This design was run with a modified .lib file in place of the original IHP SG13G2 PDK's. Gate delays, capacitances and power were changed (see the excerpt below), so these are not the results of the original IHP SG13G2. The PDK's .lef, .gds and wire RC files are unchanged.

**src/rtl/dsp_pkg.sv**
```systemverilog
// Shared definitions for the DSP48A1 slice and its result-side logic.
package dsp_pkg;

    // OPMODE tag width carried alongside each result
    localparam int TAG_W = 8;

    // Slice P output width
    localparam int P_W = 48;

    // A0 -> A1 -> M -> P path with every register enabled; keep in step with the slice
    localparam int DEFAULT_LATENCY = 4;

    // One captured slice result
    typedef struct packed {
        logic [P_W-1:0]   p;
        logic             carryout;
        logic [TAG_W-1:0] tag;
    } dsp_result_t;

    // Signature fold: rotate left by one, then xor in the new P
    function automatic logic [P_W-1:0] sig_fold(input logic [P_W-1:0] sig,
                                                input logic [P_W-1:0] p);
        return {sig[P_W-2:0], sig[P_W-1]} ^ p;
    endfunction

endpackage

```
**src/rtl/dsp_result_fifo.sv**
```systemverilog
// First-word-fall-through FIFO of dsp_result_t with occupancy count.
// A push into a full FIFO is accepted only when a pop happens on the same edge.
module dsp_result_fifo
    import dsp_pkg::*;
#(
    parameter  int DEPTH = 8,
    localparam int AW    = $clog2(DEPTH),
    localparam int CW    = $clog2(DEPTH) + 1
) (
    input  logic        clk,
    input  logic        rst_n,
    input  logic        flush,
    input  logic        push,
    input  logic        pop,
    input  dsp_result_t wr_data,
    output dsp_result_t rd_data,
    output logic [CW-1:0] count,
    output logic        full,
    output logic        empty
);

    dsp_result_t   mem_r [DEPTH];
    logic [AW-1:0] wr_ptr_r;
    logic [AW-1:0] rd_ptr_r;
    logic [CW-1:0] count_r;

    logic          empty_s;
    logic          full_s;
    logic          pop_ok_s;
    logic          push_ok_s;
    logic [CW-1:0] count_nxt_s;

    // Accept/pop qualification and next occupancy
    always_comb begin
        empty_s     = (count_r == {CW{1'b0}});
        full_s      = (count_r == CW'(DEPTH));
        pop_ok_s    = pop & ~empty_s;
        push_ok_s   = push & (~full_s | pop_ok_s);
        count_nxt_s = count_r;
        case ({push_ok_s, pop_ok_s})
            2'b10:   count_nxt_s = count_r + CW'(1);
            2'b01:   count_nxt_s = count_r - CW'(1);
            default: count_nxt_s = count_r;
        endcase
    end

    // Storage, pointers and occupancy; flush empties without touching storage
    always_ff @(posedge clk or negedge rst_n) begin
        if (!rst_n) begin
            for (int i = 0; i < DEPTH; i++) begin
                mem_r[i] <= '0;
            end
            wr_ptr_r <= {AW{1'b0}};
            rd_ptr_r <= {AW{1'b0}};
            count_r  <= {CW{1'b0}};
        end else if (flush) begin
            wr_ptr_r <= {AW{1'b0}};
            rd_ptr_r <= {AW{1'b0}};
            count_r  <= {CW{1'b0}};
        end else begin
            if (push_ok_s) begin
                mem_r[wr_ptr_r] <= wr_data;
                wr_ptr_r        <= wr_ptr_r + AW'(1);
            end
            if (pop_ok_s) begin
                rd_ptr_r <= rd_ptr_r + AW'(1);
            end
            count_r <= count_nxt_s;
        end
    end

    assign rd_data = mem_r[rd_ptr_r];
    assign count   = count_r;
    assign full    = full_s;
    assign empty   = empty_s;

endmodule

```
**src/rtl/dsp_result_capture.sv**
```systemverilog
// Captures DSP48A1 slice results through a latency-matched valid/tag delay
// line, queues them in an FWFT FIFO and folds accepted P values into a
// running signature.
module dsp_result_capture
    import dsp_pkg::*;
#(
    parameter  int LATENCY = DEFAULT_LATENCY,
    parameter  int DEPTH   = 8,
    parameter  int PW      = P_W,
    localparam int CW      = $clog2(DEPTH) + 1
) (
    input  logic             CLK,
    input  logic             RST_N,
    input  logic             IN_VALID,
    input  logic [TAG_W-1:0] IN_TAG,
    input  logic             FLUSH,
    input  logic [PW-1:0]    P,
    input  logic             CARRYOUT,
    output logic             OUT_VALID,
    input  logic             OUT_READY,
    output logic [PW-1:0]    OUT_P,
    output logic             OUT_CARRYOUT,
    output logic [TAG_W-1:0] OUT_TAG,
    output logic [CW-1:0]    COUNT,
    output logic             OVERFLOW,
    output logic [PW-1:0]    SIGNATURE
);

    logic [LATENCY-1:0] dl_valid_r;
    logic [TAG_W-1:0]   dl_tag_r [LATENCY];
    logic               overflow_r;
    logic [PW-1:0]      signature_r;

    logic               push_req_s;
    logic               pop_s;
    logic               push_accept_s;
    logic               push_drop_s;
    dsp_result_t        wr_data_s;
    dsp_result_t        rd_data_s;
    logic [CW-1:0]      fifo_count_s;
    logic               fifo_full_s;
    logic               fifo_empty_s;

    // Delay line: valids die on flush so in-flight results never push
    always_ff @(posedge CLK or negedge RST_N) begin
        if (!RST_N) begin
            dl_valid_r <= {LATENCY{1'b0}};
            for (int i = 0; i < LATENCY; i++) begin
                dl_tag_r[i] <= {TAG_W{1'b0}};
            end
        end else begin
            dl_valid_r[0] <= IN_VALID & ~FLUSH;
            dl_tag_r[0]   <= IN_TAG;
            for (int i = 1; i < LATENCY; i++) begin
                dl_valid_r[i] <= dl_valid_r[i-1] & ~FLUSH;
                dl_tag_r[i]   <= dl_tag_r[i-1];
            end
        end
    end

    // Push/pop decisions and the entry presented to the FIFO
    always_comb begin
        push_req_s         = dl_valid_r[LATENCY-1];
        pop_s              = OUT_READY & ~fifo_empty_s;
        push_accept_s      = push_req_s & (~fifo_full_s | pop_s);
        push_drop_s        = push_req_s & fifo_full_s & ~pop_s;
        wr_data_s.p        = P;
        wr_data_s.carryout = CARRYOUT;
        wr_data_s.tag      = dl_tag_r[LATENCY-1];
    end

    dsp_result_fifo #(
        .DEPTH (DEPTH)
    ) u_fifo (
        .clk     (CLK),
        .rst_n   (RST_N),
        .flush   (FLUSH),
        .push    (push_req_s),
        .pop     (pop_s),
        .wr_data (wr_data_s),
        .rd_data (rd_data_s),
        .count   (fifo_count_s),
        .full    (fifo_full_s),
        .empty   (fifo_empty_s)
    );

    // Sticky overflow and running signature; dropped results leave the signature alone
    always_ff @(posedge CLK or negedge RST_N) begin
        if (!RST_N) begin
            overflow_r  <= 1'b0;
            signature_r <= {PW{1'b0}};
        end else if (FLUSH) begin
            overflow_r  <= 1'b0;
            signature_r <= {PW{1'b0}};
        end else begin
            if (push_drop_s) begin
                overflow_r <= 1'b1;
            end
            if (push_accept_s) begin
                signature_r <= sig_fold(signature_r, P);
            end
        end
    end

    assign OUT_VALID    = ~fifo_empty_s;
    assign OUT_P        = rd_data_s.p;
    assign OUT_CARRYOUT = rd_data_s.carryout;
    assign OUT_TAG      = rd_data_s.tag;
    assign COUNT        = fifo_count_s;
    assign OVERFLOW     = overflow_r;
    assign SIGNATURE    = signature_r;

endmodule
```
**config.mk**
```make
export PLATFORM = ihp-sg13g2
export DESIGN_NAME = dsp_result_capture
export DESIGN_NICKNAME = d
export VERILOG_FILES = /design/src/rtl/dsp_pkg.sv /design/src/rtl/dsp_result_fifo.sv /design/src/rtl/dsp_result_capture.sv
export SDC_FILE = /design/constraint.sdc
export NUM_CORES = 1
export LEC_CHECK = 0
export BUFFER_PORTS_ARGS = -buffer_cell sg13g2_buf_2
export CAP_MARGIN = 20
export CELL_PAD_IN_SITES_DETAIL_PLACEMENT = 0
export CELL_PAD_IN_SITES_GLOBAL_PLACEMENT = 1
export CORE_MARGIN = 20
export CORE_UTILIZATION = 52
export CTS_BUF_LIST = sg13g2_buf_4 sg13g2_buf_8 sg13g2_buf_16
export DETAILED_ROUTE_END_ITERATION = 8
export LIB_FILES = /design/modified/sg13g2_stdcell_typ_1p20V_25C.lib
export PLACE_DENSITY = 0.85
export SETUP_SLACK_MARGIN = 0.05
export SYNTH_ARGS = -nofsm -noshare
export SYNTH_HDL_FRONTEND = slang
export SYNTH_HIERARCHICAL = 1
export SYNTH_SLANG_ARGS = --single-unit
```
**constraint.sdc**
```tcl
create_clock -name CLK -period 1.7 [get_ports CLK]
set_input_delay 0.085 -clock CLK [delete_from_list [all_inputs] [get_ports CLK]]
set_output_delay 0.085 -clock CLK [all_outputs]
set_load 0.005 [all_outputs]
```
**ihp-sg13g2_excerpts/config.mk**
```make
# Some lines of ihp-sg13g2/config.mk
# A value set with ?= is a default, which the design's own settings replace.
export DONT_USE_CELLS += \
sg13g2_lgcp_1 \
sg13g2_sighold \
sg13g2_slgcp_1 \
sg13g2_dfrbp_2
export CORE_MARGIN ?= 17.5
export PLACE_DENSITY ?= 0.65
export MIN_ROUTING_LAYER    ?= Metal2
export MAX_ROUTING_LAYER    ?= Metal5
```
**ihp-sg13g2_excerpts/tech.lef**
```lef
# Some lines of ihp-sg13g2/lef/sg13g2_tech.lef
LAYER Metal1
  TYPE ROUTING ;
  DIRECTION HORIZONTAL ;
  PITCH 0.42 ;
  WIDTH 0.16 ;
END Metal1
LAYER Metal2
  TYPE ROUTING ;
  DIRECTION VERTICAL ;
  PITCH 0.48 ;
  WIDTH 0.20 ;
END Metal2
LAYER Metal3
  TYPE ROUTING ;
  DIRECTION HORIZONTAL ;
  PITCH 0.42 ;
  WIDTH 0.20 ;
END Metal3
LAYER Metal4
  TYPE ROUTING ;
  DIRECTION VERTICAL ;
  PITCH 0.48 ;
  WIDTH 0.20 ;
END Metal4
LAYER Metal5
  TYPE ROUTING ;
  DIRECTION HORIZONTAL ;
  PITCH 0.42 ;
  WIDTH 0.20 ;
END Metal5
# Some lines of ihp-sg13g2/lef/sg13g2_stdcell.lef
SITE CoreSite
  CLASS CORE ;
  SIZE 0.48 BY 3.78 ;
END CoreSite
```
**ihp-sg13g2_excerpts/setRC.tcl**
```tcl
# Some lines of ihp-sg13g2/setRC.tcl
# kohm/um and pF/um, for estimates until the routed wires are extracted.
set_layer_rc -layer Metal2 -resistance 2.53519E-03 -capacitance 1.69121E-04
set_layer_rc -layer Metal3 -resistance 1.54329E-03 -capacitance 1.82832E-04
set_layer_rc -layer Metal4 -resistance 6.31424E-04 -capacitance 1.66454E-04
set_layer_rc -layer Metal5 -resistance 6.84051E-04 -capacitance 8.57431E-05
set_wire_rc -signal -resistance 2.07259E-03 -capacitance 1.73072E-04
set_wire_rc -clock -resistance 2.48603E-03 -capacitance 1.44812E-04
```
**ihp-sg13g2_excerpts/modified/cells.lib**
```liberty
/* modified .lib (not the original values) */
/* Excerpt of the modified library that the flow read. Cells: for some kinds of gate, the type with
   the most instances after synthesis (run 1). Some cells of the worst setup path after layout (run
   1) are included. Some of that path's arcs have their delay table, with only the index points near
   the path's slews and loads. Of an arc's conditions, only those that set its delay on the path are
   kept. Further tables are examples, with their first few index points only. Everything else is
   left out. */
/* /design/modified/sg13g2_stdcell_typ_1p20V_25C.lib (modified) */
library (sg13g2_stdcell_typ_1p20V_25C) {
  delay_model : table_lookup;
  capacitive_load_unit (1,pf);
  leakage_power_unit : "1pW";
  time_unit : "1ns";
  voltage_unit : "1V";
  nom_voltage : 1.2;
  power_lut_template (POWER_7x7ds1) {
    variable_1 : input_transition_time;
    variable_2 : total_output_net_capacitance;
  }
  lu_table_template (TIMING_DELAY_7x7ds1) {
    variable_1 : input_net_transition;
    variable_2 : total_output_net_capacitance;
  }
  power_lut_template (passive_POWER_7x1ds1) {
    variable_1 : input_transition_time;
  }
  cell (sg13g2_a221oi_1) {
    area : 14.5152;
    cell_leakage_power : 266.777;
    pin (Y) {
      direction : "output";
      function : "!((A1*A2)+(B1*B2)+C1)";
      max_capacitance : 0.3;
      timing () {
        related_pin : "A2";
        timing_sense : negative_unate;
        timing_type : combinational;
        when : "(A1 * !B1 * !B2 * !C1)";
        cell_fall (TIMING_DELAY_7x7ds1) {
          index_1 ("0.0966, 0.174");
          index_2 ("0.001, 0.0234");
          values ( \
            "0.0795541, 0.173395", \
            "0.100867, 0.203467" \
          );
        }
      }
      internal_power () {
        related_pin : "C1";
        rise_power (POWER_7x7ds1) {
          index_1 ("0.0186, 0.0966");
          index_2 ("0.001, 0.0234, 0.039");
          values ( \
            "0.00333878, 0.00361872, 0.00361965", \
            "0.00321042, 0.00340461, 0.0034356" \
          );
        }
      }
    }
    pin (A1) {
      direction : "input";
      capacitance : 0.00382685;
    }
    pin (A2) {
      direction : "input";
      capacitance : 0.00387319;
    }
    pin (B1) {
      direction : "input";
      capacitance : 0.00377264;
    }
    pin (B2) {
      direction : "input";
      capacitance : 0.00389656;
    }
    pin (C1) {
      direction : "input";
      capacitance : 0.00368411;
    }
  }
  cell (sg13g2_and2_1) {
    area : 9.072;
    cell_leakage_power : 293.109;
    pin (X) {
      direction : "output";
      function : "(A*B)";
      max_capacitance : 0.3;
      timing () {
        related_pin : "A";
        timing_sense : positive_unate;
        timing_type : combinational;
        cell_rise (TIMING_DELAY_7x7ds1) {
          index_1 ("0.0186, 0.0966");
          index_2 ("0.001, 0.0234");
          values ( \
            "0.0477342, 0.097259", \
            "0.0709108, 0.121136" \
          );
        }
      }
    }
    pin (A) {
      direction : "input";
      capacitance : 0.0021866;
    }
    pin (B) {
      direction : "input";
      capacitance : 0.00218106;
    }
  }
  cell (sg13g2_buf_1) {
    area : 7.2576;
    cell_leakage_power : 156.65;
    pin (X) {
      direction : "output";
      function : "A";
      max_capacitance : 0.3;
      timing () {
        related_pin : "A";
        timing_sense : positive_unate;
        timing_type : combinational;
        cell_fall (TIMING_DELAY_7x7ds1) {
          index_1 ("0.0186, 0.0966");
          index_2 ("0.0234, 0.039");
          values ( \
            "0.0971019, 0.128497", \
            "0.127922, 0.159377" \
          );
        }
      }
    }
    pin (A) {
      direction : "input";
      capacitance : 0.00294241;
    }
  }
  cell (sg13g2_dfrbpq_1) {
    area : 48.9888;
    cell_leakage_power : 918.929;
    pin (Q) {
      direction : "output";
      function : "IQ";
      max_capacitance : 0.3;
      timing () {
        related_pin : "CLK";
        timing_sense : non_unate;
        timing_type : rising_edge;
        cell_fall (TIMING_DELAY_7x7ds1) {
          index_1 ("0.0186, 0.0966");
          index_2 ("0.0234, 0.039, 0.0648");
          values ( \
            "0.167294, 0.194985, 0.240687", \
            "0.197482, 0.225282, 0.270961" \
          );
        }
      }
    }
    pin (CLK) {
      direction : "input";
      capacitance : 0.00307434;
      internal_power () {
        rise_power (passive_POWER_7x1ds1) {
          index_1 ("0.0186, 0.0966");
          values ( \
            "0.0121515, 0.0117266" \
          );
        }
      }
    }
    pin (D) {
      direction : "input";
      capacitance : 0.00157578;
    }
    pin (RESET_B) {
      direction : "input";
      capacitance : 0.00564619;
    }
    ff (IQ,IQN) {
      clear : "RESET_B'";
      clocked_on : "CLK";
      next_state : "D";
    }
  }
  cell (sg13g2_inv_1) {
    area : 5.4432;
    cell_leakage_power : 131.677;
    pin (Y) {
      direction : "output";
      function : "!(A)";
      max_capacitance : 0.3;
    }
    pin (A) {
      direction : "input";
      capacitance : 0.00298215;
    }
  }
  cell (sg13g2_inv_2) {
    area : 7.2576;
    pin (Y) {
      direction : "output";
      function : "!(A)";
      max_capacitance : 0.6;
      timing () {
        related_pin : "A";
        timing_sense : negative_unate;
        timing_type : combinational;
        cell_fall (TIMING_DELAY_7x7ds1) {
          index_1 ("0.0186, 0.0966, 0.174");
          index_2 ("0.001, 0.0468");
          values ( \
            "0.0174758, 0.0723836", \
            "0.0345603, 0.118421", \
            "0.0433918, 0.152702" \
          );
        }
      }
    }
    pin (A) {
      direction : "input";
      capacitance : 0.00590188;
    }
  }
  cell (sg13g2_mux2_1) {
    area : 18.144;
    cell_leakage_power : 495.141;
    pin (X) {
      direction : "output";
      function : "(!S*A0)+(S*A1)";
      max_capacitance : 0.3;
      timing () {
        related_pin : "A0";
        timing_sense : positive_unate;
        timing_type : combinational;
        cell_rise (TIMING_DELAY_7x7ds1) {
          index_1 ("0.0186, 0.0966");
          index_2 ("0.001, 0.0234");
          values ( \
            "0.0707639, 0.134018", \
            "0.102573, 0.166126" \
          );
        }
      }
      internal_power () {
        related_pin : "S";
        rise_power (POWER_7x7ds1) {
          index_1 ("0.0186, 0.0966");
          index_2 ("0.001, 0.0234");
          values ( \
            "0.00535529, 0.00557985", \
            "0.0053014, 0.00551457" \
          );
        }
      }
    }
    pin (A0) {
      direction : "input";
      capacitance : 0.00244688;
    }
    pin (A1) {
      direction : "input";
      capacitance : 0.00253846;
    }
    pin (S) {
      direction : "input";
      capacitance : 0.00444427;
    }
  }
  cell (sg13g2_nand2b_2) {
    area : 14.5152;
    pin (Y) {
      direction : "output";
      function : "!(!A_N*B)";
      max_capacitance : 0.6;
      timing () {
        related_pin : "A_N";
        timing_sense : positive_unate;
        timing_type : combinational;
        cell_rise (TIMING_DELAY_7x7ds1) {
          index_1 ("0.0186, 0.0966");
          index_2 ("0.001, 0.0468, 0.078");
          values ( \
            "0.0400612, 0.0803757, 0.106064", \
            "0.0633153, 0.104, 0.129701" \
          );
        }
      }
    }
    pin (A_N) {
      direction : "input";
      capacitance : 0.00255163;
    }
    pin (B) {
      direction : "input";
      capacitance : 0.00651417;
    }
  }
  cell (sg13g2_nand3_1) {
    area : 9.072;
    cell_leakage_power : 144.727;
    pin (Y) {
      direction : "output";
      function : "!(A*B*C)";
      max_capacitance : 0.3;
    }
    pin (A) {
      direction : "input";
      capacitance : 0.00334053;
    }
    pin (B) {
      direction : "input";
      capacitance : 0.00349101;
    }
    pin (C) {
      direction : "input";
      capacitance : 0.00345584;
    }
  }
  cell (sg13g2_nor2_1) {
    area : 7.2576;
    cell_leakage_power : 181.602;
    pin (Y) {
      direction : "output";
      function : "!(A+B)";
      max_capacitance : 0.3;
      timing () {
        related_pin : "A";
        timing_sense : negative_unate;
        timing_type : combinational;
        cell_rise (TIMING_DELAY_7x7ds1) {
          index_1 ("0.0186, 0.0966");
          index_2 ("0.001, 0.0234");
          values ( \
            "0.0390115, 0.160813", \
            "0.0610179, 0.189757" \
          );
        }
      }
    }
    pin (A) {
      direction : "input";
      capacitance : 0.00294946;
    }
    pin (B) {
      direction : "input";
      capacitance : 0.00283149;
    }
  }
  cell (sg13g2_o21ai_1) {
    area : 9.072;
    cell_leakage_power : 182.362;
    pin (Y) {
      direction : "output";
      function : "!((A1+A2)*B1)";
      max_capacitance : 0.3;
      timing () {
        related_pin : "A2";
        timing_sense : negative_unate;
        timing_type : combinational;
        cell_rise (TIMING_DELAY_7x7ds1) {
          index_1 ("0.0966, 0.174");
          index_2 ("0.001, 0.0234, 0.039");
          values ( \
            "0.067681, 0.194034, 0.276981", \
            "0.0835773, 0.220832, 0.304117" \
          );
        }
      }
    }
    pin (A1) {
      direction : "input";
      capacitance : 0.00394471;
    }
    pin (A2) {
      direction : "input";
      capacitance : 0.0039085;
    }
    pin (B1) {
      direction : "input";
      capacitance : 0.00375527;
    }
  }
  cell (sg13g2_or4_1) {
    area : 14.5152;
    cell_leakage_power : 281.727;
    pin (X) {
      direction : "output";
      function : "(A+B+C+D)";
      max_capacitance : 0.3;
      timing () {
        related_pin : "B";
        timing_sense : positive_unate;
        timing_type : combinational;
        cell_fall (TIMING_DELAY_7x7ds1) {
          index_1 ("0.0186, 0.0966");
          index_2 ("0.001, 0.0234");
          values ( \
            "0.1505, 0.222654", \
            "0.172516, 0.244801" \
          );
        }
      }
    }
    pin (A) {
      direction : "input";
      capacitance : 0.00258785;
    }
    pin (B) {
      direction : "input";
      capacitance : 0.00249715;
    }
    pin (C) {
      direction : "input";
      capacitance : 0.00246439;
    }
    pin (D) {
      direction : "input";
      capacitance : 0.00238229;
    }
  }
  cell (sg13g2_xnor2_1) {
    area : 14.5152;
    cell_leakage_power : 323.313;
    pin (Y) {
      direction : "output";
      function : "!(A^B)";
      max_capacitance : 0.3;
      timing () {
        related_pin : "A";
        timing_sense : non_unate;
        timing_type : combinational;
        cell_rise (TIMING_DELAY_7x7ds1) {
          index_1 ("0.0186, 0.0966, 0.174");
          index_2 ("0.001, 0.0234, 0.039");
          values ( \
            "0.0500444, 0.171502, 0.254239", \
            "0.0753828, 0.201096, 0.284169", \
            "0.0911234, 0.226658, 0.310448" \
          );
        }
      }
    }
    pin (A) {
      direction : "input";
      capacitance : 0.00505961;
    }
    pin (B) {
      direction : "input";
      capacitance : 0.00457948;
    }
  }
}
```
# results with the modified .lib
**Use of the excerpt's cells after synthesis (run 1)**

Cells by type:

| cell type | count | area of all instances (µm²) |
|---|---|---|
| dfrbpq_1 | 551 | 26992.8 |
| mux2_1 | 517 | 9380.4 |
| buf_1 | 88 | 638.7 |
| inv_1 | 55 | 299.4 |
| and2_1 | 51 | 462.7 |
| a221oi_1 | 49 | 711.2 |
| xnor2_1 | 48 | 696.7 |
| nor2_1 | 9 | 65.3 |
| nand3_1 | 8 | 72.6 |
| o21ai_1 | 3 | 27.2 |
| nand2b_2 | 1 | 14.5 |
| or4_1 | 1 | 14.5 |
| inv_2 | 1 | 7.3 |
| other types (19) | 250 | 6847.5 |
| all cells | 1632 | 46230.9 |

**Cell delays on the worst setup path of the routed design (run 1)**

Loads are pin plus wire capacitance. Wire resistance can move a delay away from a plain table lookup.

- Kind: register to register
- Clock arrival at the launching flip-flop: 0.3142 ns

Arcs:

| cell type | pins | transitions | wire delay to the input (ns) | input slew (ns) | fanout | load (pF) | arc delay (ns) |
|---|---|---|---|---|---|---|---|
| dfrbpq_1 | CLK->Q | rise->fall | 0.0000 | 0.0217 | 6 | 0.0318 | 0.1831 |
| or4_1 | B->X | fall->fall | 0.0005 | 0.0824 | 4 | 0.0196 | 0.2282 |
| inv_1 | A->Y | fall->rise | 0.0003 | 0.0818 | 2 | 0.0077 | 0.0615 |
| nand2b_2 | A_N->Y | rise->rise | 0.0001 | 0.0496 | 3 | 0.0148 | 0.0615 |
| inv_2 | A->Y | rise->fall | 0.0001 | 0.0276 | 2 | 0.0087 | 0.0292 |
| buf_1 | A->X | fall->fall | 0.0001 | 0.0204 | 8 | 0.0349 | 0.1208 |
| o21ai_1 | A2->Y | fall->rise | 0.0002 | 0.1019 | 2 | 0.0173 | 0.1614 |
| buf_1 | A->X | rise->rise | 0.0002 | 0.1563 | 7 | 0.0575 | 0.2338 |
| buf_1 | A->X | rise->rise | 0.0017 | 0.2148 | 8 | 0.0454 | 0.2161 |
| a221oi_1 | A2->Y | rise->fall | 0.0006 | 0.1713 | 1 | 0.0056 | 0.1210 |

- Arrival: 1.7346 ns
- Data required time: 1.9065 ns
- Setup slack: 0.1719 ns

# results with the modified .lib
==> out/summary.txt, run 1 <==
number of clock sinks -> 551
Min Clock Period, post-route -> 1.528 ns
Startpoint Class -> register
PwrDens -> 629.0 nW/um^2
Clock Pin Slew Worst Setup and Hold Paths -> 0.02 ns
Gate Count Post-Synth -> 1632
max-fanout violation count -> 1
Critical Path AT -> 1.73 ns
count of non-filler cells in the finished layout -> 2093
Lkg Pwr -> 4146 nW
largest net degree at the start of global routing -> 17
max cap viols -> 0
placement row count -> 78
Max Clock Skew -> 0.005509 ns
Fin Hold WS -> 0.05251 ns
worst-margin pin slew -> 0.4182 ns
H-tree depth -> 4
core area -> 87740 um^2
fin crit share -> 89.89%
slew margin rel. -> 83.32%
synthesized cell area -> 46230 um^2
max-slew violations -> 0
DR vias -> 14690
clock latency on the worst-skew pair -> 0.32 ns
Inst Count DP -> 1944
Synth area leaders -> dfrbpq_1 58%, mux2_1 20%, mux4_1 9.4%
FF+latch count, synth -> 551
CTS tree -> built
most used cell, CP -> buf_1
count of cell types in the netlist -> 32
maximum fanout along the worst path -> 8
DR WL Metal4 -> 1142 um
Synth top area share -> 58.39%
final hold vios -> 0
area grow syn2layout -> 14.89%
tap cells -> 0
Reg power frac -> 59.5%
Initial DRC Count -> 695
Max VDD drop -> 13.84 mV
Vias/cell -> 7.016
clk buf depth -> 3
GPL Wtd Cong -> 0.4999
I/O Buffers -> 172
Internal -> 28.11 mW
worst setup margin -> 0.1719 ns
Final TNS setup -> 0 ns
die width -> 338.2 um
die height -> 338.2 um
CP Capture Type -> register
setup violators final -> 0
hpwl dp -> 60980 um
initial antenna violation count -> 0
WP buf/inv -> 5
Comb power frac -> 3.7%
DR WL Metal3 -> 38320 um
switch share -> 15.84%
Starting Density -> 52.69%
Routed wire per std cell -> 39.97 um
# DRC -> 0
crit-path cells -> or4_1, inv_1, nand2b_2, inv_2, buf_1, o21ai_1, buf_1, buf_1, a221oi_1
# diodes -> 0
unrepaired setup endpoints after global routing -> yes
total gr overflow -> 0
Post-Route WL -> 83660 um
Crit-path slowest cell -> or4_1
vias in the first global route -> 16290
clock power share -> 36.8%
1st-pass router iterations -> 5
overall routing resource usage -> 9.487%
share of post-route cells with drive strength above 1 -> 16.67%
Mapped Avg Cell Area -> 28.33 um^2
die area -> 114400 um^2
delay of the slowest critical-path stage -> 0.23 ns
Yosys top cell by area -> dfrbpq_1
Place WS -> 0.1637 ns
status -> finished with violations
syn_nets -> 1694
first-pass GRT wire length -> 126500 um
post-CTS setup repair buffer count -> 0
Num CTS Buffers -> 86
WL Metal2 -> 44190 um
sequential fraction of the synthesis area -> 58.39%
Min-Delay Path Class -> in2reg
Ys Warns -> 4
Req. time, crit path -> 1.91 ns
maximum clock rate -> 654.4 MHz
Nets -> 2145
critical setup path kind -> reg2reg
CP top delay family -> buffers and inverters
Clock Tree Root -> buf_16
P_sw -> 5.292 mW
io pins -> 173
ANT nets after route -> 0
violated checks -> fanout limit
==> per-layer routing <==
metal,vias to the layer above,GRT usage (%)
Metal1,7378,-
Metal2,7127,22.90
Metal3,178,15.70
Metal4,2,0.02233
Metal5,-,0
==> final cells by class <==
cell class                      instances  area, um^2
Timing Repair Buffer                  545        5151
Fill cell                            3865       34630
Clock buffer                           97        4400
Clock inverter                          1       5.443
Inverter                               56       306.6
Multi-Input combinational cell        843       16260
Sequential cell                       551       26990
==> placed cells by master (no fill, tap or decap), types with 4 or more instances in the layout <==
cell,instances
nor2b_1,8
mux2_1,517
a21oi_1,4
inv_1,56
dfrbpq_1,550
nand3_1,8
buf_8,16
buf_1,254
and2_1,51
mux4_1,114
nand2_1,7
xnor2_1,48
xor2_1,4
dlygate4sd3_1,51
nor2_1,9
a221oi_1,49
buf_16,97
buf_4,12
buf_2,212
==> final timing paths <==
kind | from | endpoint | slack [ns] | cells past startpoint
max in group asynchronous | RST_N | u_fifo/mem_r[234]$_DFFE_PN0P_ | 0.98 | 4
hold / removal | P[30] | SIGNATURE[30]$_DFFE_PN0P_ | 0.05 | 4
setup / recovery | u_fifo/count[2]$_DFFE_PN0P_ | SIGNATURE[15]$_DFFE_PN0P_ | 0.17 | 9
hold reg to reg | dl_tag_r[29]$_DFF_PN0_ | dl_tag_r[21]$_DFF_PN0_ | 0.15 | 0
min in group asynchronous | RST_N | dl_tag_r[30]$_DFF_PN0_ | 0.27 | 2
setup reg to reg | u_fifo/count[2]$_DFFE_PN0P_ | SIGNATURE[15]$_DFFE_PN0P_ | 0.17 | 9
==> timing repair <==
action	in CTS	in global routing
hold endpoints to repair	67	0
cloned	0	0
resized for setup	2	4
setup endpoints to repair	4	21
pin swaps	0	0
hold buffers	51	0
==> stage by stage <==
stage	total power, mW	util, %	instance area (um^2)
6_report	33.41	60.53	53110
3_3_place_gp	21.15	54.55	47860
4_1_cts	33.48	60.52	53100
5_1_grt	34.06	60.53	53110
2_1_floorplan	20.45	-	46230
3_5_place_dp	21.18	54.55	47860
==> registers in the layout, indices dropped and copies added (netlist names) <==
name,count
u_fifo/mem_r,456
SIGNATURE,48
dl_tag_r,32
dl_valid_r,4
u_fifo/count,4
u_fifo/rd_ptr_r,3
u_fifo/wr_ptr_r,3
OVERFLOW,1
==> synth_stat cells <==
| master | number |
|---|---|
| a21o_1 | 1 |
| a21oi_1 | 4 |
| a221oi_1 | 49 |
| and2_1 | 51 |
| and3_2 | 2 |
| and4_1 | 2 |
| and4_2 | 3 |
| buf_1 | 88 |
| buf_16 | 21 |
| buf_2 | 29 |
| buf_4 | 24 |
| buf_8 | 20 |
| dfrbpq_1 | 551 |
| inv_1 | 55 |
| inv_2 | 1 |
| mux2_1 | 517 |
| mux4_1 | 114 |
| nand2_1 | 7 |
| nand2b_2 | 1 |
| nand3_1 | 8 |
| nand3b_1 | 3 |
| nand4_1 | 1 |
| nor2_1 | 9 |
| nor2b_1 | 8 |
| nor2b_2 | 3 |
| nor3_1 | 2 |
| nor3_2 | 1 |
| o21ai_1 | 3 |
| or3_1 | 1 |
| or4_1 | 1 |
| xnor2_1 | 48 |
| xor2_1 | 4 |
==> kinds of logic after synthesis <==
logic type	after synthesis	share of synthesized area [%]
AND/OR/NAND/NOR	103	2.143
XOR/XNOR	52	1.633
buffers and inverters	238	6.448
multiplexers	631	29.69
flip-flops	551	58.39
AO/OA/AOI/OAI	57	1.703
==> tightest hold or removal path: stages <==
cell	delay [ns]
buf_2	0.07
xnor2_1	0.07
and2_1	0.06
a221oi_1	0.05
==> power by group through the flow <==
stage	clock, mW	combinational [mW]	sequential [mW]
floorplan	0	0.481	20.0
global placement	0	1.15	20.0
detailed placement	0	1.17	20.0
CTS	12.4	1.25	19.9
global route	12.8	1.35	19.9
finish	12.3	1.22	19.9
No activity file was read; power rests on OpenSTA's default activity.
==> run 2: changes to the inputs <==
--- a/config.mk
+++ b/config.mk
@@ -17,6 +17,6 @@
 export PLACE_DENSITY = 0.85
 export SETUP_SLACK_MARGIN = 0.05
+export SKIP_CTS_REPAIR_TIMING = 1
 export SYNTH_ARGS = -nofsm -noshare
 export SYNTH_HDL_FRONTEND = slang
-export SYNTH_HIERARCHICAL = 1
 export SYNTH_SLANG_ARGS = --single-unit
==> constraint.sdc (replaced) <==
create_clock -name CLK -period 1.7 [get_ports CLK]
set_input_delay 0.085 -clock CLK [delete_from_list [all_inputs] [get_ports CLK]]
set_output_delay 0.085 -clock CLK [all_outputs]
set_load 0.05 [all_outputs]
# results with the modified .lib
==> run 2 against run 1 <==
Net effect:
- the run still ends with fanout limit unresolved
- non-clock buffer count decreased by 8
- synthesized cell count fell by 0.43%
- combinational power is 44% higher
- worst hold slack got worse by 0.037 ns
- sequential share of layout area increased by 0.57 points
- critical path type is now reg2out
- critical endpoint is now OUT_P[5]
- largest cell class unchanged
- largest power group unchanged
==> out/summary.txt, run 2 <==
Place WS -> 0.1757 ns (was 0.1637 ns)
area of the multi-input gates -> 16250 um^2 (was 16260 um^2)
critical setup path kind -> reg2out (was reg2reg)
dpl cell area -> 47290 um^2 (was 47860 um^2)
max-fanout violation count -> 1 (unchanged)
maximum clock rate -> 650.4 MHz (was 654.4 MHz)
post-synthesis xor/xnor area fraction -> 1.672% (was 1.633%)
Vias/cell -> 6.938 (was 7.016)
cell with the most instances after synthesis -> dfrbpq_1 (unchanged)
DR WL Metal4 -> 1120 um (was 1142 um)
worst-margin pin slew -> 0.3688 ns (was 0.4182 ns)
Synth top area share -> 58.68% (was 58.39%)
share of post-route cells with drive strength above 1 -> 15.76% (was 16.67%)
max-slew violations -> 0 (unchanged)
clock power share -> 36.2% (was 36.8%)
GPL Wtd Cong -> 0.4987 (was 0.4999)
unrepaired setup endpoints after global routing -> yes (unchanged)
clk buf depth -> 3 (unchanged)
vias in the first global route -> 15970 (was 16290)
Routed wire per std cell -> 39.28 um (was 39.97 um)
DR WL Metal3 -> 36330 um (was 38320 um)
Num CTS Buffers -> 86 (unchanged)
Tot Pwr -> 33.95 mW (was 33.41 mW)
placement row count -> 77 (was 78)
largest family of logic cells by synthesized area -> multiplexers (unchanged)
PwrDens -> 646.4 nW/um^2 (was 629.0 nW/um^2)
syn_nets -> 1687 (was 1694)
WL Metal2 -> 44280 um (was 44190 um)
1st-pass router iterations -> 4 (was 5)
max FFs per register -> 456 (unchanged)
Final TNS setup -> 0 ns (unchanged)
Post-synth top cells -> 551 x dfrbpq_1, 514 x mux2_1, 114 x mux4_1, 108 x nor2_1, 94 x buf_1 (was 551 x dfrbpq_1, 517 x mux2_1, 114 x mux4_1, 88 x buf_1, 55 x inv_1)
tap cells -> 0 (unchanged)
routing usage on Metal3 -> 14.81% (was 15.70%)
Fin Hold WS -> 0.01568 ns (was 0.05251 ns)
Final Util -> 60.73% (was 60.53%)
HP Start -> P[26] (was P[30])
Reg power frac -> 58.6% (was 59.5%)
die area -> 113900 um^2 (was 114400 um^2)
Synth area leaders -> dfrbpq_1 59%, mux2_1 20%, mux4_1 9.4% (was dfrbpq_1 58%, mux2_1 20%, mux4_1 9.4%)
r2r worst-path depth -> 7 (was 9)
Worst R2R Setup Slack -> 0.18 ns (was 0.17 ns)
final hold vios -> 0 (unchanged)
io pins -> 173 (unchanged)
I/O Buffers -> 172 (unchanged)
hpwl dp -> 59390 um (was 60980 um)
Req. time, crit path -> 1.62 ns (was 1.91 ns)
total gr overflow -> 0 (unchanged)
Internal -> 28.18 mW (was 28.11 mW)
Max Clock Skew -> 0.008646 ns (was 0.005509 ns)
worst setup margin -> 0.1625 ns (was 0.1719 ns)
count of non-filler cells in the finished layout -> 2081 (was 2093)
status -> finished with violations (unchanged)
H-tree depth -> 4 (unchanged)
Startpoint Class -> register (unchanged)
fill count -> 3859 (was 3865)
# DRC -> 0 (unchanged)
number of clock sinks -> 551 (unchanged)
P_sw -> 5.763 mW (was 5.292 mW)
mux share of post-synthesis cell area -> 29.72% (was 29.69%)
busiest grt layer -> Metal2 (unchanged)
Yosys top cell by area -> dfrbpq_1 (unchanged)
simple-gate share of the synthesized area -> 3.562% (was 2.143%)
design area -> 52520 um^2 (was 53110 um^2)
Gate Count Post-Synth -> 1625 (was 1632)
synthesized cell area -> 46000 um^2 (was 46230 um^2)
Clock Tree Root -> buf_16 (unchanged)
Starting Density -> 53.19% (was 52.69%)
die height -> 337.4 um (was 338.2 um)
Synth Flop Type -> dfrbpq_1 (unchanged)
setup violators final -> 0 (unchanged)
initial antenna violation count -> 0 (unchanged)
Ys Warns -> 1 (was 4)
Metal4 Track Usage GR -> 0% (was 0.02233%)
DR vias -> 14440 (was 14690)
Top reg by flops -> u_fifo.mem_r (was u_fifo/mem_r)
Hold Crit Endpoint -> SIGNATURE[26]$_DFFE_PN0P_ (was SIGNATURE[30]$_DFFE_PN0P_)
most common cell after layout, fill and taps aside -> dfrbpq_1 (unchanged)
FF+latch count, synth -> 551 (unchanged)
Critical Path AT -> 1.45 ns (was 1.73 ns)
most frequent cells in the layout -> 550 x dfrbpq_1, 514 x mux2_1, 265 x buf_1 (was 550 x dfrbpq_1, 517 x mux2_1, 254 x buf_1)
maximum fanout along the worst path -> 6 (was 8)
slew margin rel. -> 85.29% (was 83.32%)
Reg2Reg Capture Point -> SIGNATURE[44]$_DFFE_PN0P_ (was SIGNATURE[15]$_DFFE_PN0P_)
GR Layer Usage Metal2 -> 22.68% (was 22.90%)
Post-Route WL -> 81740 um (was 83660 um)
max cap viols -> 0 (unchanged)
hold path cells -> 4 (unchanged)
first-pass GRT wire length -> 122600 um (was 126500 um)
Inst Count DP -> 1933 (was 1944)
Initial DRC Count -> 555 (was 695)
CP Capture Type -> primary output (was register)
R2R Path Start -> u_fifo.count[1]$_DFFE_PN0P_ (was u_fifo/count[2]$_DFFE_PN0P_)
ANT nets after route -> 0 (unchanged)
Max VDD drop -> 18.20 mV (was 13.84 mV)
core area -> 86480 um^2 (was 87740 um^2)
Comb power frac -> 5.2% (was 3.7%)
# diodes -> 0 (unchanged)
complex-gate fraction of the synthesized area -> 0.3668% (was 1.703%)
fin crit share -> 90.44% (was 89.89%)
sequential fraction of the synthesis area -> 58.68% (was 58.39%)
die width -> 337.4 um (was 338.2 um)
count of cell types in the netlist -> 32 (unchanged)
violated checks -> fanout limit (unchanged)
switch share -> 16.97% (was 15.84%)
Lkg Pwr -> 4052 nW (was 4146 nW)
register area -> 26990 um^2 (unchanged)
Min Clock Period, post-route -> 1.537 ns (was 1.528 ns)
Nets -> 2133 (was 2145)
Clock Pin Slew Worst Setup and Hold Paths -> 0.02 ns (about the same)
clock latency on the worst-skew pair -> 0.32 ns (about the same)
Mapped Avg Cell Area -> 28.31 um^2 (was 28.33 um^2)
largest net degree at the start of global routing -> 17 (unchanged)
Min-Delay Path Class -> in2reg (unchanged)
overall routing resource usage -> 9.183% (was 9.487%)
CTS tree -> built (unchanged)
area grow syn2layout -> 14.18% (was 14.89%)
[run 2: logic make-up (layout without fill, tap and decap cells)]
| family | count (synthesis) | after routing |
|---|---|---|
| DFF | 551 | 551 |
| buffers and inverters | 184 | 640 |
| and+or+nand+nor | 192 | 192 |
| AOI/OAI and AO/OA | 17 | 17 |
| muxes | 628 | 628 |
| xor gates and xnor gates | 53 | 53 |
[run 2: power groups by stage]
stage	Clock [mW]	Sequential (mW)	Combinational, mW
floorplan	0	20.0	0.980
global placement	0	20.0	1.69
detailed placement	0	20.0	1.71
CTS	12.3	19.9	1.72
global route	12.8	19.9	1.89
finish	12.3	19.9	1.76
[run 2: final cells by class]
type                            instances  share of cell area, %
Multi-Input combinational cell        890                  30.93
Inverter                                5                0.05182
Clock buffer                           97                  8.377
Sequential cell                       551                  51.40
Timing Repair Buffer                  537                  9.231
Clock inverter                          1                0.01036
[run 2: per-layer routing]
| layer | share of wire (%) | up-vias |
|---|---|---|
| Metal5 | 0.015 | - |
| Metal3 | 44 | 136 |
| Metal4 | 1.4 | 4 |
| Metal2 | 54 | 6991 |
| Metal1 | - | 7307 |
[run 2: how the worst max path moves through the flow]
stage | slack (ns) | to | start | cells after the start
after global placement | 0.25 | SIGNATURE[43]$_DFFE_PN0P_ | u_fifo.count[1]$_DFFE_PN0P_ | 7
final | 0.16 | OUT_P[5] | u_fifo.rd_ptr_r[0]$_DFFE_PN0P_ | 5
after global routing | 0.05 | OUT_P[18] | u_fifo.rd_ptr_r[0]$_DFFE_PN0P_ | 5
after CTS | -0.02 | OUT_P[18] | u_fifo.rd_ptr_r[0]$_DFFE_PN0P_ | 5
after detailed placement | 0.18 | SIGNATURE[39]$_DFFE_PN0P_ | u_fifo.count[1]$_DFFE_PN0P_ | 7
after floorplan | 0.39 | u_fifo.mem_r[399]$_DFFE_PN0P_ | u_fifo.count[1]$_DFFE_PN0P_ | 10
[run 2: critical path, cell delays in order, from the launching register on]
cell	delay, ns
dfrbpq_2	0.22
buf_2	0.16
buf_1	0.22
mux4_1	0.26
mux2_1	0.14
buf_2	0.14
==> run 3: changes to the inputs <==
- CORE_UTILIZATION: 52 -> 45
- PLACE_DENSITY: 0.85 -> 0.75
# results with the modified .lib
==> run 3 against run 2 <==
Net effect:
- clock power is essentially flat
- global-route usage shrank 0.86 points
- sequential share of layout area shrank 0.30 points
- the run still ends with fanout limit unresolved
- sequential cell count is the same
- setup slack gained 0.019 ns
==> out/summary.txt, run 3 (synthesis gave the netlist of run 2 again) <==
status -> finished with violations (unchanged)
violated checks -> fanout limit (unchanged)
design area -> 52830 um^2 (was 52520 um^2)
die width -> 359.7 um (was 337.4 um)
final hold vios -> 0 (unchanged)
placement row count -> 83 (was 77)
register area -> 26990 um^2 (unchanged)
CTS tree -> built (unchanged)
Routed wire per std cell -> 39.74 um (was 39.28 um)
DR vias -> 14310 (was 14440)
die height -> 359.7 um (was 337.4 um)
I/O Buffers -> 172 (unchanged)
Nets -> 2149 (was 2133)
Req. time, crit path -> 1.62 ns (about the same)
max cap viols -> 0 (unchanged)
Final TNS setup -> 0 ns (unchanged)
area of the multi-input gates -> 16250 um^2 (unchanged)
largest net degree at the start of global routing -> 17 (unchanged)
Min-Delay Path Class -> in2reg (unchanged)
max-fanout violation count -> 1 (unchanged)
dpl cell area -> 47390 um^2 (was 47290 um^2)
vias in the first global route -> 15960 (was 15970)
most common cell after layout, fill and taps aside -> dfrbpq_1 (unchanged)
Clock Tree Root -> buf_16 (unchanged)
setup violators final -> 0 (unchanged)
Initial DRC Count -> 603 (was 555)
Min Clock Period, post-route -> 1.518 ns (was 1.537 ns)
Tot Pwr -> 34.01 mW (was 33.95 mW)
io pins -> 173 (unchanged)
core area -> 100100 um^2 (was 86480 um^2)
max-slew violations -> 0 (unchanged)
1st-pass router iterations -> 4 (unchanged)
Crit-path slowest cell -> mux4_1 (unchanged)
initial antenna violation count -> 0 (unchanged)
# diodes -> 0 (unchanged)
Num CTS Buffers -> 86 (unchanged)
PwrDens -> 643.8 nW/um^2 (was 646.4 nW/um^2)
Startpoint Class -> register (unchanged)
Vias/cell -> 6.823 (was 6.938)
Clock Pin Slew Worst Setup and Hold Paths -> 0.02 ns (about the same)
Lkg Pwr -> 5325 nW (was 4052 nW)
die area -> 129400 um^2 (was 113900 um^2)
crit-path cells -> buf_8, buf_1, mux4_1, mux2_1, buf_2 (was buf_2, buf_1, mux4_1, mux2_1, buf_2)
share of post-route cells with drive strength above 1 -> 16.45% (was 15.76%)
count of non-filler cells in the finished layout -> 2097 (was 2081)
Post-Route WL -> 83330 um (was 81740 um)
overall routing resource usage -> 8.322% (was 9.183%)
first-pass GRT wire length -> 123900 um (was 122600 um)
ANT nets after route -> 0 (unchanged)
CP top delay family -> buffers and inverters (unchanged)
fin crit share -> 89.31% (was 90.44%)
H-tree depth -> 4 (unchanged)
slew margin rel. -> 88.29% (was 85.29%)
Critical Path AT -> 1.43 ns (was 1.45 ns)
tap cells -> 0 (unchanged)
maximum clock rate -> 658.7 MHz (was 650.4 MHz)
fill count -> 4957 (was 3859)
HP Start -> P[32] (was P[26])
critical setup path kind -> reg2out (unchanged)
max FFs per register -> 456 (unchanged)
clock latency on the worst-skew pair -> 0.34 ns (was 0.32 ns)
# DRC -> 0 (unchanged)
GPL Wtd Cong -> 0.5063 (was 0.4987)
delay of the slowest critical-path stage -> 0.27 ns (was 0.26 ns)
Max Clock Skew -> 0.01850 ns (was 0.008646 ns)
Starting Density -> 45.93% (was 53.19%)
CP Capture Type -> primary output (unchanged)
hpwl dp -> 61600 um (was 59390 um)
area grow syn2layout -> 14.84% (was 14.18%)
clk buf depth -> 3 (unchanged)
Top reg by flops -> u_fifo.mem_r (unchanged)
worst-margin pin slew -> 0.2936 ns (was 0.3688 ns)
total gr overflow -> 0 (unchanged)
Inst Count DP -> 1940 (was 1933)
Fin Hold WS -> 0.07184 ns (was 0.01568 ns)
WP buf/inv -> 3 (unchanged)
Max VDD drop -> 13.66 mV (was 18.20 mV)
Setup crit start -> u_fifo.rd_ptr_r[0]$_DFFE_PN0P_ (unchanged)
maximum fanout along the worst path -> 8 (was 6)
most frequent cells in the layout -> 550 x dfrbpq_1, 514 x mux2_1, 255 x buf_1 (was 550 x dfrbpq_1, 514 x mux2_1, 265 x buf_1)
R2R Path Start -> u_fifo.count[1]$_DFFE_PN0P_ (unchanged)
number of clock sinks -> 551 (unchanged)
unrepaired setup endpoints after global routing -> yes (unchanged)
==> run 3: stage by stage <==
stage                     util [%]  setup WS [ns]
after floorplan                  -         0.3866
after global placement       47.32         0.2710
after detailed placement     47.32         0.2533
after CTS                    51.72        0.03575
after global routing         52.75        0.04814
final                        52.75         0.1818
==> run 3: worst min-delay path: stages <==
cell    delay (ns)
buf_2         0.06
xor2_1        0.06
nor2_1        0.07
nor3_1        0.07
==> run 3: final timing paths <==
check	end	slack (ns)	cells after the start
min in group asynchronous	dl_tag_r[17]$_DFF_PN0_	0.13	2
hold reg to reg	dl_tag_r[12]$_DFF_PN0_	0.15	0
max in group asynchronous	SIGNATURE[25]$_DFFE_PN0P_	1.03	5
setup reg to reg	u_fifo.mem_r[312]$_DFFE_PN0P_	0.24	7
hold / removal	SIGNATURE[32]$_DFFE_PN0P_	0.07	4
setup / recovery	OUT_P[42]	0.18	5
==> run 3: cell type report <==
| type | instances | share of cell area, % |
|---|---|---|
| Clock buffer | 97 | 8.329 |
| Multi-Input combinational cell | 890 | 30.75 |
| Sequential cell | 551 | 51.10 |
| Timing Repair Buffer | 553 | 9.754 |
| Clock inverter | 1 | 0.01030 |
| Inverter | 5 | 0.05152 |
==> run 3: report_power, final <==
group / total, mW / switching, mW / internal, mW
clock network: 12.3 / 4.54 / 7.79
logic: 1.78 / 1.14 / 0.640
registers: 19.9 / 0.120 / 19.8
==> run 3: per-layer routing <==
| metal | track usage, % | vias up | routed length (um) |
|---|---|---|---|
| Metal2 | 18.68 | 6893 | 41590 |
| Metal4 | 0 | 0 | 340 |
| Metal1 | - | 7332 | - |
| Metal3 | 14.91 | 82 | 41400 |
| Metal5 | 0 | - | 0 |
